File: config.mk
export PLATFORM = asap7
export DESIGN_NAME = md_unit
export DESIGN_NICKNAME = d
export VERILOG_FILES = /design/src/rtl/md_pkg.sv /design/src/rtl/md_unit_div_core.sv /design/src/rtl/md_unit.sv
export SDC_FILE = /design/constraint.sdc
export NUM_CORES = 2
export LEC_CHECK = 0
export ABC_AREA = 1
export BUFFER_PORTS_ARGS = -buffer_cell BUFx4_ASAP7_75t_R
export CAP_MARGIN = 20
export CORE_UTILIZATION = 25
export CORNER = BC
export CTS_CLUSTER_DIAMETER = 40
export DETAILED_ROUTE_END_ITERATION = 8
export GPL_TIMING_DRIVEN = 0
export PLACE_DENSITY = 0.52
export SLEW_MARGIN = 15
export SYNTH_ARGS = -nofsm -noshare
export SYNTH_HDL_FRONTEND = slang
export SYNTH_SLANG_ARGS = --single-unit
File: constraint.sdc
# times in ps, capacitances in fF
create_clock -name clk -period 1010 [get_ports clk]
set_clock_uncertainty 10 [all_clocks]
set_input_delay 101 -clock clk [delete_from_list [all_inputs] [get_ports clk]]
set_output_delay 101 -clock clk [all_outputs]
set_load 1 [all_outputs]
File: src/rtl/md_pkg.sv
// rtl/md_pkg.sv - shared op codes, FSM states and helpers for the multiply/divide unit
// Contents:
//   MD_* op codes driven on md_unit.op
//   md_state_e   FSM state encoding
//   md_mag()     magnitude of an operand, optionally treating it as signed
package md_pkg;

  localparam logic [2:0] MD_MULT  = 3'd0;
  localparam logic [2:0] MD_MULTU = 3'd1;
  localparam logic [2:0] MD_DIV   = 3'd2;
  localparam logic [2:0] MD_DIVU  = 3'd3;
  localparam logic [2:0] MD_MTHI  = 3'd4;
  localparam logic [2:0] MD_MTLO  = 3'd5;

  typedef enum logic [1:0] {
    S_IDLE = 2'd0,
    S_MUL  = 2'd1,
    S_DIV  = 2'd2,
    S_FIX  = 2'd3
  } md_state_e;

  // 0x80000000 maps onto itself, which is the correct unsigned magnitude 2^31.
  function automatic logic [31:0] md_mag(input logic [31:0] v, input logic is_signed);
    return (is_signed && v[31]) ? (32'd0 - v) : v;
  endfunction

endpackage

File: src/rtl/md_unit_div_core.sv
// rtl/md_unit_div_core.sv - restoring shift/subtract divider datapath, one quotient bit per step
// Ports:
//   clk, rst_n       clock, asynchronous active-low reset
//   load             capture dividend/divisor magnitudes, clear remainder
//   step             perform one restoring iteration
//   dividend,divisor unsigned magnitudes
//   quo, rem         running quotient and remainder magnitudes
module div_core (
  input  logic        clk,
  input  logic        rst_n,
  input  logic        load,
  input  logic        step,
  input  logic [31:0] dividend,
  input  logic [31:0] divisor,
  output logic [31:0] quo,
  output logic [31:0] rem
);

  logic [31:0] quo_q, rem_q, dvs_q;
  logic [32:0] rem_sh;
  logic        ge;
  logic [31:0] diff;

  // After shifting, the partial remainder can briefly need 33 bits; when the
  // trial subtraction succeeds the result always fits back into 32.
  always_comb begin
    rem_sh = {rem_q, quo_q[31]};
    ge     = (rem_sh >= {1'b0, dvs_q});
    diff   = rem_sh[31:0] - dvs_q;
  end

  always_ff @(posedge clk or negedge rst_n) begin
    if (!rst_n) begin
      quo_q <= '0;
      rem_q <= '0;
      dvs_q <= '0;
    end else if (load) begin
      quo_q <= dividend;
      rem_q <= '0;
      dvs_q <= divisor;
    end else if (step) begin
      quo_q <= {quo_q[30:0], ge};
      rem_q <= ge ? diff : rem_sh[31:0];
    end
  end

  assign quo = quo_q;
  assign rem = rem_q;

endmodule

File: src/rtl/md_unit.sv
// rtl/md_unit.sv - iterative MULT/MULTU/DIV/DIVU unit owning the HI/LO registers
// Ports:
//   clk, reset     clock, asynchronous active-low reset
//   start, op      issue strobe and op code (md_pkg::MD_*)
//   A, B           rs / rt operands
//   cancel         exception flush; aborts an in-flight op, drops a start in IDLE
//   busy           operation in flight
//   HI, LO         architectural HI/LO registers
module md_unit
  import md_pkg::*;
#(
  parameter int MUL_LAT = 5,
  parameter int WIDTH   = 32
) (
  input  logic             clk,
  input  logic             reset,
  input  logic             start,
  input  logic [2:0]       op,
  input  logic [WIDTH-1:0] A,
  input  logic [WIDTH-1:0] B,
  input  logic             cancel,
  output logic             busy,
  output logic [WIDTH-1:0] HI,
  output logic [WIDTH-1:0] LO
);

  // Counter holds either MUL_LAT-1 or the 31 remaining divide iterations.
  localparam int CNT_W = $clog2((MUL_LAT > 32) ? MUL_LAT : 32);

  md_state_e          state_q, state_d;
  logic [CNT_W-1:0]   cnt_q, cnt_d;
  logic [WIDTH-1:0]   a_q, a_d, b_q, b_d;
  logic               msgn_q, msgn_d;
  logic               qneg_q, qneg_d, rneg_q, rneg_d;
  logic [WIDTH-1:0]   hi_q, hi_d, lo_q, lo_d;
  logic               div_load, div_step;
  logic [WIDTH-1:0]   quo, rem;
  logic [2*WIDTH-1:0] a_ext, b_ext, product;
  logic               is_div;

  // Sign-extending both operands to 64 bits and keeping the low 64 bits of the
  // product yields the correct signed or unsigned result from one multiplier.
  always_comb begin
    a_ext   = {{WIDTH{msgn_q & a_q[WIDTH-1]}}, a_q};
    b_ext   = {{WIDTH{msgn_q & b_q[WIDTH-1]}}, b_q};
    product = a_ext * b_ext;
  end

  assign is_div = (op == MD_DIV);

  div_core u_div_core (
    .clk      (clk),
    .rst_n    (reset),
    .load     (div_load),
    .step     (div_step),
    .dividend (md_mag(A, is_div)),
    .divisor  (md_mag(B, is_div)),
    .quo      (quo),
    .rem      (rem)
  );

  always_comb begin
    state_d  = state_q;
    cnt_d    = cnt_q;
    a_d      = a_q;
    b_d      = b_q;
    msgn_d   = msgn_q;
    qneg_d   = qneg_q;
    rneg_d   = rneg_q;
    hi_d     = hi_q;
    lo_d     = lo_q;
    div_load = 1'b0;
    div_step = 1'b0;
    case (state_q)
      S_IDLE: begin
        if (start && !cancel) begin
          case (op)
            MD_MULT, MD_MULTU: begin
              state_d = S_MUL;
              cnt_d   = CNT_W'(MUL_LAT - 1);
              a_d     = A;
              b_d     = B;
              msgn_d  = (op == MD_MULT);
            end
            MD_DIV, MD_DIVU: begin
              state_d  = S_DIV;
              cnt_d    = CNT_W'(WIDTH - 1);
              div_load = 1'b1;
              qneg_d   = is_div & (A[WIDTH-1] ^ B[WIDTH-1]);
              rneg_d   = is_div & A[WIDTH-1];
            end
            MD_MTHI: hi_d = A;
            MD_MTLO: lo_d = A;
            default: ;
          endcase
        end
      end
      S_MUL: begin
        if (cancel) begin
          state_d = S_IDLE;
        end else if (cnt_q == '0) begin
          {hi_d, lo_d} = product;
          state_d      = S_IDLE;
        end else begin
          cnt_d = cnt_q - 1'b1;
        end
      end
      S_DIV: begin
        if (cancel) begin
          state_d = S_IDLE;
        end else begin
          div_step = 1'b1;
          if (cnt_q == '0) state_d = S_FIX;
          else             cnt_d   = cnt_q - 1'b1;
        end
      end
      S_FIX: begin
        state_d = S_IDLE;
        if (!cancel) begin
          lo_d = qneg_q ? (WIDTH'(0) - quo) : quo;
          hi_d = rneg_q ? (WIDTH'(0) - rem) : rem;
        end
      end
      default: state_d = S_IDLE;
    endcase
  end

  always_ff @(posedge clk or negedge reset) begin
    if (!reset) begin
      state_q <= S_IDLE;
      cnt_q   <= '0;
      a_q     <= '0;
      b_q     <= '0;
      msgn_q  <= 1'b0;
      qneg_q  <= 1'b0;
      rneg_q  <= 1'b0;
      hi_q    <= '0;
      lo_q    <= '0;
    end else begin
      state_q <= state_d;
      cnt_q   <= cnt_d;
      a_q     <= a_d;
      b_q     <= b_d;
      msgn_q  <= msgn_d;
      qneg_q  <= qneg_d;
      rneg_q  <= rneg_d;
      hi_q    <= hi_d;
      lo_q    <= lo_d;
    end
  end

  assign busy = (state_q != S_IDLE);
  assign HI   = hi_q;
  assign LO   = lo_q;

endmodule

### Word level (Yosys, flattened, before mapping)

Index checks and enable logic that the tools add are counted.
Widths: inputs -> output; s select.

| word-level totals | value |
|---|---|
| output and inout bits | 65 |
| register bits | 234 |

| cells by class | value |
|---|---|
| equal/unequal tests | 19 |
| mux-type cells | 38 |
| reductions and logical operators | 20 |
| order comparisons | 1 |
| bitwise gates (word level) | 5 |
| $mul | 1 |
| $add $sub $neg | 6 |

Operators by type and width:

| cell | count |
|---|---|
| $mux 32 | 19 |
| $pmux 32 s3 | 2 |
| $sub 1x32->32 const A | 4 |
| $mul 33x33->64 | 1 |
| $ge 33x32->1 | 1 |
| $sub 32x32->32 | 1 |
| $pmux 5 s2 | 2 |
| $mux 5 | 3 |
| $ne 2x2->1 const B | 6 |
| $reduce_and 6->1 | 2 |
| $mux 2 | 5 |
| $pmux 2 s4 | 1 |
| $eq 3x2->1 const B | 2 |
| $eq 3x3->1 const B | 2 |
| $ne 3x3->1 const B | 2 |
| $reduce_and 3->1 | 2 |
| $reduce_bool 2->1 | 3 |
| $reduce_or 2->1 | 3 |
| $logic_not 5->1 | 1 |
| $mux 1 | 5 |
| $reduce_and 5->1 | 1 |
| $sub 5x1->5 const B | 1 |
| $and 1x1->1 | 4 |
| $eq 2x2->1 const B | 2 |
| 12 further kinds | 15 |

### Depth between registers and ports, before layout

| logic depth | value |
|---|---|
| depth in word-level cells | 6 |
| gate-level depth with buffers | 38 |
| gate-level depth less buffers | 34 |

### Modules after synthesis

A second synthesis with hierarchy kept.

| second synthesis, totals | value |
|---|---|
| cells, all modules | 7590 |
| area total of the unflattened synthesis | 812.004 um^2 |

By module, submodules not included:

| module | area an instance (um^2) | cells an instance | instances |
|---|---|---|---|
| md_unit | 698.090 | 6690 | 1 |
| div_core | 113.914 | 900 | 1 |

### Least setup slack after synthesis

OpenSTA, ideal clock, no wires.

| timing | value |
|---|---|
| kind | register to register |
| from | register a_q[1] |
| to | register hi_q[16], in the netlist HI[16] |
| path slack | 235.8 ps |
| cell stages (with the launch flop) | 39 |
| arrival | 749.1 ps |
| cell sequence | DFFASRHQNx1 BUFx2 BUFx2 BUFx2 BUFx2 NOR2x1 XOR2x2 XOR2x2 FAx1 INVx1 FAx1 INVx1 XOR2x2 XOR2x2 AND3x1 OR2x2 FAx1 AO22x1 [... 3 more ...] INVx1 FAx1 INVx1 AO221x1 NAND2x1 OA21x2 NOR2x1 NOR2x1 INVx1 AOI21x1 NOR2x1 AND2x2 NOR2x1 INVx1 AO21x1 AOI21x1 OAI21x1 AOI21x1 |

| on the way | value |
|---|---|
| word-level cells in the longest chain between the ends | 4 |

Ends and longest elaborated chain:

| what | RTL line | source |
|---|---|---|
| start, declared | md_unit.sv:32 | `logic [WIDTH-1:0] a_q, a_d, b_q, b_d;` |
| start signal, assigned | md_unit.sv:132 | `a_q <= '0;` |
| start signal, assigned | md_unit.sv:142 | `a_q <= a_d;` |
| $mul 33x33->64 | md_unit.sv:46 | `product = a_ext * b_ext;` |
| $mux 32 | md_unit.sv:101 | `end else if (cnt_q == '0) begin` |
| $mux 32 | md_unit.sv:99 | `if (cancel) begin` |
| $pmux 32 s3 | md_unit.sv:74 | `case (state_q)` |
| end signal, assigned | md_unit.sv:147 | `hi_q <= hi_d;` |
| end, declared | md_unit.sv:35 | `logic [WIDTH-1:0] hi_q, hi_d, lo_q, lo_d;` |

No other way between the ends. The select of a mux whose other input is x is not followed.
A chain may end at the register's enable or synchronous reset.

### Worst setup path after layout

| timing | value |
|---|---|
| from | register a_q[30] |
| to | register hi_q[19], in the netlist HI[19] |

Same word-level chain as after synthesis.

==> flow_metrics.py <==
metrics = {
    "placed_design": {
        "dp_hpwl_mm": 22.6,
        "io_buffers": 135,
        "place_area_um2": 826,
        "place.gp.congestion": 0.654,
    },
    "timing": {
        "rsz0062_at_grt": "false",
        "fmaxAchievable_mhz": 1110,
        "hold_viol": 0,
        "hold_ws_ps": 23.9,
        "slew_headroom_pct": 40.3,
        "min_period_over_period_pct": 89.5,
        "worstMarginPinSlew_ps": 191,
        "post-route-min-period_ps": 904,
        "setup_viol": 0,
        "fin_setup_tns_ps": 0,
        "maxSlewViolCount": 0,
    },
    "synthesis": {
        "synth_cells": 7282,
        "ys_async_sr_fraction_pct": 100,
        "synthDistinctLibCells": 45,
        "synth-seq-area-share_pct": 11.3,
        "yosys_warnings": 1,
        "synth_comb_area_leader": "adder cells",
        "synthTopCellsByArea": "FAx1, NOR2x1, INVx1, DFFASRHQNx1, XOR2x2",
        "yosysMostFrequentCell": "INVx1",
        "yosysTopAreaCell": "FAx1",
        "netlist_area_um2": 783,
        "ys.flop_type": "DFFASRHQNx1",
        "yosys.area_share.simple_pct": 22.9,
        "synth_top_area_share_pct": 26.9,
        "synth_compound_area_share_pct": 13.4,
        "synth_xor_area_share_pct": 9.79,
        "synth_area_per_cell_um2": 0.108,
        "synth_fa_ha_area_share_pct": 27.1,
        "synth_top_cells_by_count": "INVx1, NOR2x1, FAx1, AO21x1, XOR2x2",
        "synth-seq-cells": 234,
    },
    "critical_path": {
        "end_kind": "flip-flop",
        "reg2reg_from": "a_q[30]",
        "crit_family": "adder cells",
        "start_kind": "flip-flop",
        "critical_path.slowest_cell": "FAx1",
        "cp_max_fo": 10,
        "cp-startpoint": "a_q[30]",
        "critPathArrivalTime_ps": 944,
        "critical_path_buf_inv_count": 12,
        "crit_type": "reg2reg",
        "cp.required_ps": 1050,
        "crit_path_max_incr_delay_ps": 74,
    },
    "global_route": {
        "grt_max_degree": 71,
        "track_usage_pct": 9.10,
        "grt_first_pass_wirelength_mm": 36.4,
        "grt_pass1_vias": 54700,
        "grt-ovfl-total": 0,
    },
    "finish": {
        "diodes": 0,
        "register_area_um2": 88.7,
        "finalNetCount": 8773,
        "fillCellCount": 14600,
        "syn2layout_area_growth_pct": 6.52,
        "fin_area_um2": 834,
        "drive_gt1_share_pct": 19.4,
        "multiInputGateArea_um2": 574,
    },
    "die": {
        "io-pin-count": 136,
        "die_h_um": 58.0,
        "start_util_pct": 25.2,
        "die_w_um": 58.0,
        "dieArea_um2": 3360,
        "core_um2": 3110,
        "fp-row-count": 206,
    },
    "cts": {
        "cts_resized": 0,
        "cts.clk_slew.worst_paths_ps": 14,
        "cts_setup_buffers": 0,
        "numCtsBuffers": 15,
        "clock_sinks": 234,
        "h-tree-depth": 1,
        "root_buffer": "BUFx16f",
        "postCtsHoldBufs": 0,
        "clk_latency_ps": 67,
        "cts_tree": "done",
        "cts.path.max_buffers": 3,
    },
    "status": {
        "status": "complete, no violations",
    },
    "drt": {
        "via_per_inst": 7.21,
        "avgRoutedWirePerCell_um": 3.10,
        "wl_mm": 25.8,
        "dr.pass1.iters": 4,
        "num_vias": 59800,
        "ant_nets": 0,
        "drtIter0Drc": 1359,
        "drc_errors": 0,
    },
    "min_path": {
        "holdCritPathClass": "in2async",
    },
    "flow_run": {
        "max-cap-violations": 0,
    },
}
-- registers in the layout, indices dropped and copies added (netlist names) --
signal,count
HI,32
u_div_core.rem,32
b_q,32
rneg_q,1
msgn_q,1
a_q,32
u_div_core.dvs_q,32
state_q,2
LO,32
cnt_q,5
u_div_core.quo,32
qneg_q,1
-- layout make-up --
type / instances / share of cell area, %
inverter: 2193 / 11.5
tap: 620 / 2.17
tie: 234 / 1.23
clock buffer: 20 / 0.832
clock inverter: 6 / 0.129
sequential: 234 / 10.6
multi-input combinational: 4521 / 68.8
buffer: 333 / 2.96
timing repair buffer: 138 / 1.77
-- cell usage in the layout, fill, tap and decap left out, types with 234 or more instances in the layout --
cell         count
INVx1         2186
AO21x1         408
DFFASRHQNx1    234
FAx1          1032
XOR2x2         396
TIEHIx1        234
NOR2x1        1258
NAND2x1        251
AND2x2         314
BUFx2          326
-- cells by family after synthesis --
logic type	Yosys count
flops	234
other cells	1
simple gates	2019
fa+ha+maj	1045
buf+inv	2526
xor+xnor	478
compound gates	979
-- metal layers --
metal | global-route usage (%) | wire length, um
M7 | 0 | 4
M6 | 0 | 3
M5 | 1.94 | 908
M4 | 3.28 | 3350
M3 | 18.8 | 12700
M2 | 20.3 | 8790
-- stage by stage --
stage	util, %	cells	worst slack (ps)
after CTS	26.8	8299	115
after global placement	26.5	8270	116
after floorplan	-	7515	236
after global routing	26.8	8299	62.4
final	26.8	8299	106
after detailed placement	26.6	8273	115
-- worst paths after layout --
kind | end | slack [ps] | cells past startpoint
max in group asynchronous | u_div_core.dvs_q[20] | 827 | 3
hold / removal | HI[11] | 24 | 1
min in group clk | cnt_q[4] | 29 | 1
hold reg to reg | cnt_q[4] | 29 | 1
setup reg to reg | HI[19] | 106 | 31
setup / recovery | HI[19] | 106 | 31
-- worst reg2reg max path: cells and delay by family, from the launching register on --
kind / cells / stage delay (ps)
AND/OR/NAND/NOR: 3 / 66
flip-flops: 1 / 39
buffers and inverters: 12 / 269
XOR/XNOR: 1 / 38
AO/OA/AOI/OAI: 7 / 142
adder cells (fa/ha/maj): 8 / 330
Power is not shown: default switching activity piles up to over one toggle a cycle in this logic, so the estimate is an artifact.
